===== config.mk =====
export PLATFORM = asap7
export DESIGN_NAME = if_id_pipe_reg
export DESIGN_NICKNAME = d
export VERILOG_FILES = /design/src/rtl/if_id_pipe_reg.sv
export SDC_FILE = /design/constraint.sdc
export NUM_CORES = 1
export LEC_CHECK = 0
export ABC_CLOCK_PERIOD_IN_PS = 250
export BUFFER_PORTS_ARGS = -buffer_cell BUFx2_ASAP7_75t_R
export CAP_MARGIN = 20
export CORE_ASPECT_RATIO = 0.7
export CORE_MARGIN = 0.5
export CORE_UTILIZATION = 56
export CORNER = BC
export DETAILED_ROUTE_END_ITERATION = 8
export GPL_TIMING_DRIVEN = 0
export PLACE_DENSITY = 0.87
export SYNTH_ARGS = -nofsm -noshare
export SYNTH_HDL_FRONTEND = slang
export SYNTH_SLANG_ARGS = --single-unit

===== constraint.sdc =====
# times in ps, capacitances in fF
create_clock -name clk -period 250 [get_ports clk]
set_clock_uncertainty 20 [all_clocks]
set_input_delay 0 -clock clk [delete_from_list [all_inputs] [get_ports clk]]
set_output_delay 0 -clock clk [all_outputs]
set_load 2 [all_outputs]

===== src/rtl/if_id_pipe_reg.sv =====
// IF/ID pipeline register with a one-entry skid buffer.
// Ready towards fetch is decoded from registered state only.
module if_id_pipe_reg #(
    parameter int              XLEN     = 32,
    parameter logic [XLEN-1:0] NOP_INSN = 32'h00000013,
    parameter int              CNT_W    = 16
) (
    input  logic             clk,
    input  logic             rst,
    input  logic             in_valid,
    output logic             in_ready,
    input  logic [XLEN-1:0]  in_pc,
    input  logic [XLEN-1:0]  in_insn,
    input  logic             in_pred_taken,
    input  logic             in_fault,
    input  logic             flush,
    output logic             out_valid,
    input  logic             out_ready,
    output logic [XLEN-1:0]  out_pc,
    output logic [XLEN-1:0]  out_insn,
    output logic             out_pred_taken,
    output logic             out_fault,
    output logic [1:0]       occupancy,
    output logic [CNT_W-1:0] stall_cnt
);

    typedef enum logic [1:0] {
        S_EMPTY = 2'd0,
        S_ONE   = 2'd1,
        S_FULL  = 2'd2
    } state_t;

    typedef struct packed {
        logic [XLEN-1:0] pc;
        logic [XLEN-1:0] insn;
        logic            pred_taken;
        logic            fault;
    } entry_t;

    localparam entry_t EMPTY_ENTRY = '{pc: '0, insn: NOP_INSN, pred_taken: 1'b0, fault: 1'b0};

    function automatic [CNT_W-1:0] sat_inc(input logic [CNT_W-1:0] v);
        sat_inc = (&v) ? v : v + 1'b1;
    endfunction

    // A faulted fetch carries no usable instruction; decode sees a NOP.
    function automatic entry_t capture(input logic [XLEN-1:0] pc, input logic [XLEN-1:0] insn,
                                       input logic pred, input logic fault);
        capture.pc         = pc;
        capture.insn       = fault ? NOP_INSN : insn;
        capture.pred_taken = pred;
        capture.fault      = fault;
    endfunction

    state_t state, state_nxt;
    entry_t main_p1, skid_p1, in_entry;
    logic   main_vld_p1;
    logic   in_fire, out_fire;
    logic   ld_main_in, ld_main_skid, ld_skid_in, clr_all;

    assign in_ready  = (state != S_FULL);
    assign occupancy = state;
    assign in_fire   = in_valid & in_ready;
    assign out_fire  = main_vld_p1 & out_ready;
    assign in_entry  = capture(in_pc, in_insn, in_pred_taken, in_fault);

    always_comb begin
        state_nxt    = state;
        ld_main_in   = 1'b0;
        ld_main_skid = 1'b0;
        ld_skid_in   = 1'b0;
        clr_all      = 1'b0;
        if (flush) begin
            state_nxt = S_EMPTY;
            clr_all   = 1'b1;
        end else begin
            case (state)
                S_EMPTY: begin
                    if (in_fire) begin
                        state_nxt  = S_ONE;
                        ld_main_in = 1'b1;
                    end
                end
                S_ONE: begin
                    if (in_fire && out_fire) begin
                        ld_main_in = 1'b1;
                    end else if (in_fire) begin
                        state_nxt  = S_FULL;
                        ld_skid_in = 1'b1;
                    end else if (out_fire) begin
                        state_nxt = S_EMPTY;
                        clr_all   = 1'b1;
                    end
                end
                S_FULL: begin
                    if (out_fire) begin
                        state_nxt    = S_ONE;
                        ld_main_skid = 1'b1;
                    end
                end
                default: begin
                    state_nxt = S_EMPTY;
                    clr_all   = 1'b1;
                end
            endcase
        end
    end

    // stage p1: main/skid registers feeding decode
    always_ff @(posedge clk) begin
        if (rst) begin
            state       <= S_EMPTY;
            main_vld_p1 <= 1'b0;
            main_p1     <= EMPTY_ENTRY;
            skid_p1     <= EMPTY_ENTRY;
        end else begin
            state       <= state_nxt;
            main_vld_p1 <= (state_nxt != S_EMPTY);
            if (clr_all) begin
                main_p1 <= EMPTY_ENTRY;
                skid_p1 <= EMPTY_ENTRY;
            end else if (ld_main_in) begin
                main_p1 <= in_entry;
            end else if (ld_main_skid) begin
                main_p1 <= skid_p1;
                skid_p1 <= EMPTY_ENTRY;
            end else if (ld_skid_in) begin
                skid_p1 <= in_entry;
            end
        end
    end

    always_ff @(posedge clk) begin
        if (rst) begin
            stall_cnt <= '0;
        end else if (main_vld_p1 && !out_ready) begin
            stall_cnt <= sat_inc(stall_cnt);
        end
    end

    assign out_valid      = main_vld_p1;
    assign out_pc         = main_p1.pc;
    assign out_insn       = main_p1.insn;
    assign out_pred_taken = main_p1.pred_taken;
    assign out_fault      = main_p1.fault;

endmodule

==> results of run 1 <==
## per-layer routing
layer | vias up | part of all wire, % | GRT usage (%)
M1 | 4142 | - | -
M2 | 5802 | 31 | 35.3
M3 | 1167 | 52 | 29.4
M4 | 182 | 13 | 4.07
M5 | 4 | 3.6 | 3.42
M6 | 0 | 0 | 0
M7 | - | 0 | 0
## placed cells by master (no fill, tap or decap), drive strengths merged, types with 7 or more instances in the layout
master,count
OA21,135
AND3,140
OR3,14
AO32,58
NAND2,16
DFFHQN,151
AO21,10
BUF,702
OR4,7
NOR2,65
INV,162
## report_power, final
part           internal [mW]  switching [mW]
Clock                  0.554           0.392
Sequential             0.927         0.00748
Combinational          0.175           0.148
Total                   1.66           0.547
## metrics by stage
stage,cell area (um2),hold WS [ps],TNS (ps),cells
final,156,0.763,-30.4,1582
after global routing,156,-0.555,-92.4,1582
after CTS,140,-54.6,0,1361
after detailed placement,118,-5.34,0,1101
after global placement,118,-5.29,0,1101
after floorplan,104,-8.31,0,863
## final cells by class
cell class / instances / area share (%)
clock inverter: 8 / 0.439
clock buffer: 23 / 3.06
inverter: 154 / 4.34
buffer: 75 / 3.75
multi-input combinational: 483 / 30.5
timing repair buffer: 604 / 28.2
sequential: 151 / 28.2
tap: 84 / 1.57
## logic make-up after synthesis
| family | after synthesis | synth area share, % |
|---|---|---|
| buffers and inverters | 229 | 12.1 |
| DFF | 151 | 42.2 |
| and+or+nand+nor | 258 | 22.1 |
| xor gates and xnor gates | 3 | 0.475 |
| AOI/OAI and AO/OA | 222 | 23.1 |
## flip-flops by register name, indices dropped and copies added (netlist names)
| register | count |
|---|---|
| out_pred_taken | 1 |
| out_insn | 32 |
| out_pc | 32 |
| out_fault | 1 |
| stall_cnt | 16 |
| occupancy | 2 |
| skid_p1 | 66 |
| out_valid | 1 |
## worst paths after layout
kind,from,endpoint,slack (ps),cells past startpoint
min reg2reg,stall_cnt[15]$_SDFFE_PP0P_,stall_cnt[15]$_SDFFE_PP0P_,20,1
max reg2reg,out_valid$_SDFF_PP0_,skid_p1[59]$_SDFFE_PP0P_,-4,9
min,in_insn[31],out_insn[31]$_SDFFE_PP0P_,0.8,7
max,out_valid$_SDFF_PP0_,skid_p1[59]$_SDFFE_PP0P_,-4,9
## repair_timing
item,CTS,global route
resized for setup,0,2
endpoints found under the hold margin,151,130
setup endpoints to repair,0,23
setup buffers,0,0
hold buffers,229,221
## worst max-delay path, delay by kind of cell, from the launching register on
| family | cells | cell delay [ps] |
|---|---|---|
| buffers and inverters | 5 | 98 |
| AOI/OAI and AO/OA | 1 | 16 |
| and+or+nand+nor | 3 | 64 |
| DFF | 1 | 39 |
==> flow_metrics.env, run 1 <==
export IMPL_status="finished with violations"
export IMPL_violations="setup timing"
export IMPL_relSlewSlack_pct=84.1
export IMPL_fin_crit_ps=254
export IMPL_maxCapViolCount=0
export IMPL_clk_latency_ps=63
export IMPL_cts_root_buf="BUFx4"
export IMPL_grt_pass1_vias=8906
export IMPL_routedWlPerCell_um=2.12
export IMPL_synth_top_area_share_pct=42.2
export IMPL_cts_tree="built"
export IMPL_synthCells=863
export IMPL_grt_setup_unrepaired="true"
export IMPL_pwr_density_cell_nw_per_um2=14100
export IMPL_multi_input_area_um2=47.6
export IMPL_cp_slowest_stage_delay_ps=39
export IMPL_fmax_mhz=3940
export IMPL_synth_warnings=1
export IMPL_drc_errors=0
export IMPL_vias=11300
export IMPL_pre_cts_slack_ps=8.01
export IMPL_grt_pass1_wl_um=4120
export IMPL_area_growth_pct=49.9
export IMPL_nets=1557
export IMPL_utilization_pct=84.8
export IMPL_clock_path_buffers=2
export IMPL_routedLengthm2_um=1030
export IMPL_cts_made_buffers=17
export IMPL_die_area_um2=215
export IMPL_period_share_pct=102
export IMPL_crit_required_ps=285
export IMPL_drv_slew=0
export IMPL_numPortBuffers=154
export IMPL_ys_async_sr_fraction_pct=0
export IMPL_worstPathCellList="BUFx6f -> INVx2 -> NAND2x1 -> OR3x1 -> BUFx2 -> BUFx2 -> AND3x1 -> OA21x2 -> BUFx2"
export IMPL_synth_common_cells="DFFHQNx1 (151), INVx1 (151), AND3x1 (139), OA21x2 (135), NOR2x1 (65)"
export IMPL_yosysSeqAreaShare_pct=42.2
export IMPL_arrival_ps=289
export IMPL_die_x_um=17.3
export IMPL_startpoint_type="flip-flop"
export IMPL_critPathKind="flip-flop to flip-flop"
export IMPL_synth_ff_type="DFFHQNx1"
export IMPL_syn_cell_area_um2=104
export IMPL_initial_core_util_pct=56.6
export IMPL_worst_pin_slew_ps=50.8
export IMPL_first_pass_iters=5
export IMPL_wl_um=3360
export IMPL_crit_top_cell="BUFx2"
export IMPL_ant_nets=0
export IMPL_gp_congestion=0.537
export IMPL_crit_path_max_fanout=10
export IMPL_grt_usage_pct=14.9
export IMPL_synthDistinctLibCells=35
export IMPL_register_area_um2=44.0
export IMPL_hpwl_um=1630
export IMPL_die_height_um=12.4
export IMPL_vias_per_cell=7.14
export IMPL_core_um2=184
export IMPL_syn_nets=934
export IMPL_grt_max_degree=17
export IMPL_ir_worst_vdd_mv=12.9
export IMPL_synth_seq_cells=151
export IMPL_synth_area_leader_cell="DFFHQNx1"
export IMPL_dr_first_iter_drc_count=240
export IMPL_diodes=0
export IMPL_wl_m4_um=449
export IMPL_syn_avg_cell_area_um2=0.121
export IMPL_power_total_mw=2.20
export IMPL_hold_class="input pin to flip-flop"
export IMPL_htree_levels=4
export IMPL_n_fill_cell=643
export IMPL_p_leak_nw=105
export IMPL_finalSetupViolCount=21
export IMPL_clkSlewWorstSetupHoldPaths_ps=13
export IMPL_drive_above_1_share_pct=58.1
export IMPL_layout_setup_ws_ps=-3.76
export IMPL_ios=157
export IMPL_hold_viol=0
export IMPL_synth_area_top_cells="DFFHQNx1 (42%), OA21x2 (13%), AND3x1 (12%)"
export IMPL_route_m3_wl_um=1750
export IMPL_clock_sinks=151
export IMPL_placementRows=42
export IMPL_crit_slowest_cell="DFFHQNx1"
export IMPL_end_kind="flip-flop"
export IMPL_overflow=0
No activity file was read; power rests on OpenSTA's default activity.
==> inputs of run 2 (changes only) <==
Settings changed: CORE_UTILIZATION 56 to 58, CTS_BUF_LIST set to BUFx4_ASAP7_75t_R.
==> run 2 against run 1 <==
Combinational power decreased by 5%. Via count decreased by 4.4%. Cell count decreased by 2.9%. Die area decreased by 3.2%. First-iteration DRC count decreased by 20%. Maximum frequency increased by 1.5%. Sequential share of layout area increased by 1.1 points. Worst setup slack improved by 3.8 ps. The run now ends clean.
==> flow_metrics.env, run 2 (synthesis gave the netlist of run 1 again) <==
export IMPL_clock_path_buffers=2
export IMPL_die_x_um=17.0
export IMPL_gp_congestion=0.549
export IMPL_fin_hold_ws_ps=1.57
export IMPL_route_m3_wl_um=1550
export IMPL_overflow=0
export IMPL_clock_sinks=151
export IMPL_intPower_mw=1.27
export IMPL_wl_m4_um=465
export IMPL_crit_required_ps=278
export IMPL_worst_pin_slew_ps=50.9
export IMPL_startpoint_type="flip-flop"
export IMPL_maxCapViolCount=0
export IMPL_drv_slew=0
export IMPL_ant_nets=0
export IMPL_nets=1514
export IMPL_first_pass_iters=5
export IMPL_die_height_um=12.2
export IMPL_setup_tns_ps=0
export IMPL_grt_pass1_vias=8746
export IMPL_hold_viol=0
export IMPL_end_kind="flip-flop"
export IMPL_vias_per_cell=7.03
export IMPL_ir_worst_vdd_mv=9.19
export IMPL_clk_latency_ps=55
export IMPL_pwr_density_cell_nw_per_um2=11700
export IMPL_arrival_ps=278
export IMPL_utilization_pct=84.9
export IMPL_top_layer_used="M5"
export IMPL_clkSlewWorstSetupHoldPaths_ps=20
export IMPL_p_leak_nw=99.6
export IMPL_diodes=0
export IMPL_grt_usage_pct=15.0
export IMPL_layout_commonest_cell="BUFx2"
export IMPL_htree_levels=4
export IMPL_die_area_um2=208
export IMPL_core_um2=177
export IMPL_hold_class="input pin to flip-flop"
export IMPL_critPathKind="flip-flop to flip-flop"
export IMPL_vias=10800
export IMPL_largest_register_ffs=66
export IMPL_numPortBuffers=154
export IMPL_crit_path_max_fanout=10
export IMPL_period_share_pct=100
export IMPL_ios=157
export IMPL_routedLengthm2_um=988
export IMPL_p_seq_share_pct=52.7
export IMPL_relSlewSlack_pct=84.1
export IMPL_p_sw_mw=0.486
export IMPL_placementRows=41
export IMPL_cts_root_buf="BUFx4"
export IMPL_fin_crit_ps=250
export IMPL_drc_errors=0
export IMPL_fmax_mhz=4000
export IMPL_hpwl_um=1640
export IMPL_drive_above_1_share_pct=56.8
export IMPL_cts_tree="built"
export IMPL_dr_first_iter_drc_count=191
export IMPL_final_cell_mix="BUFx2 (621), INVx1 (151), DFFHQNx1 (150)"
export IMPL_cts_made_buffers=17
export IMPL_comb_power_share_pct=17.4
export IMPL_initial_core_util_pct=58.9
export IMPL_wl_um=3120
export IMPL_grt_pass1_wl_um=4050
export IMPL_routedWlPerCell_um=2.03
export IMPL_netSwitchingFraction_pct=27.6
export IMPL_area_growth_pct=44.1
export IMPL_finalSetupViolCount=0
export IMPL_p_clk_share_pct=30.0
export IMPL_status="finished clean"
export IMPL_grt_max_degree=17
export IMPL_regMostFlops="skid_p1"
==> run 2: cell count changes in the layout (fill, tap and decap cells not counted), sizes merged <==
cell / change
INV: +4
BUF: -48
==> run 2: critical path, stage by stage (launching register included) <==
cell and delay [ps]:
DFFHQNx2 54, NAND2x1 24, NOR2x1 25, NAND2x2 23, BUFx2 29, AO21x1 16, BUFx2 13, AND4x1 21
BUFx2 13
==> run 2: worst paths after layout <==
| kind | from | endpoint | slack (ps) | cells past startpoint |
|---|---|---|---|---|
| max | occupancy[1]$_SDFF_PP0_ | skid_p1[17]$_SDFFE_PP0P_ | 0.08 | 8 |
| min | in_pc[19] | out_pc[19]$_SDFFE_PP0P_ | 2 | 7 |
| max reg2reg | occupancy[1]$_SDFF_PP0_ | skid_p1[17]$_SDFFE_PP0P_ | 0.08 | 8 |
| min reg2reg | stall_cnt[15]$_SDFFE_PP0P_ | stall_cnt[15]$_SDFFE_PP0P_ | 19 | 1 |
==> run 2: area by class of cell <==
| cell class | instances | area [um2] |
|---|---|---|
| inverter | 154 | 6.78 |
| clock buffer | 18 | 1.84 |
| timing repair buffer | 561 | 40.9 |
| clock inverter | 12 | 0.816 |
| multi-input combinational | 483 | 47.6 |
| buffer | 75 | 5.86 |
| fill | 614 | 26.7 |
| tap | 82 | 2.39 |
| sequential | 151 | 44.0 |
==> run 2: power by group through the flow <==
stage	combinational, mW	clock [mW]	sequential (mW)
3_5_place_dp	0.183	0	0.963
2_1_floorplan	0.124	0	0.962
3_3_place_gp	0.183	0	0.963
4_1_cts	0.236	0.520	0.929
6_report	0.306	0.528	0.928
5_1_grt	0.314	0.550	0.928
==> run 2: routing by layer <==
metal | vias to the layer above | GRT usage [%]
M6 | 0 | 0
M4 | 161 | 4.38
M2 | 5452 | 36.5
M7 | - | 0
M3 | 1129 | 29.1
M5 | 0 | 3.69
M1 | 4055 | -
==> run 2: what timing repair did <==
action / CTS / global route
resized for setup: 0 / 2
endpoints found under the setup margin: 0 / 40
endpoints found under the hold margin: 150 / 129
hold buffers: 227 / 180
setup buffers: 0 / 0
==> run 2: metrics by stage <==
stage | worst slack (ps) | power (mW) | cell area (um2) | std cells
2_1_floorplan | 26.6 | 1.09 | 104 | 863
3_3_place_gp | 7.97 | 1.15 | 118 | 1099
3_5_place_dp | 5.45 | 1.15 | 118 | 1099
4_1_cts | 4.91 | 1.68 | 137 | 1356
5_1_grt | -4.04 | 1.79 | 150 | 1536
6_report | 0.0789 | 1.76 | 150 | 1536
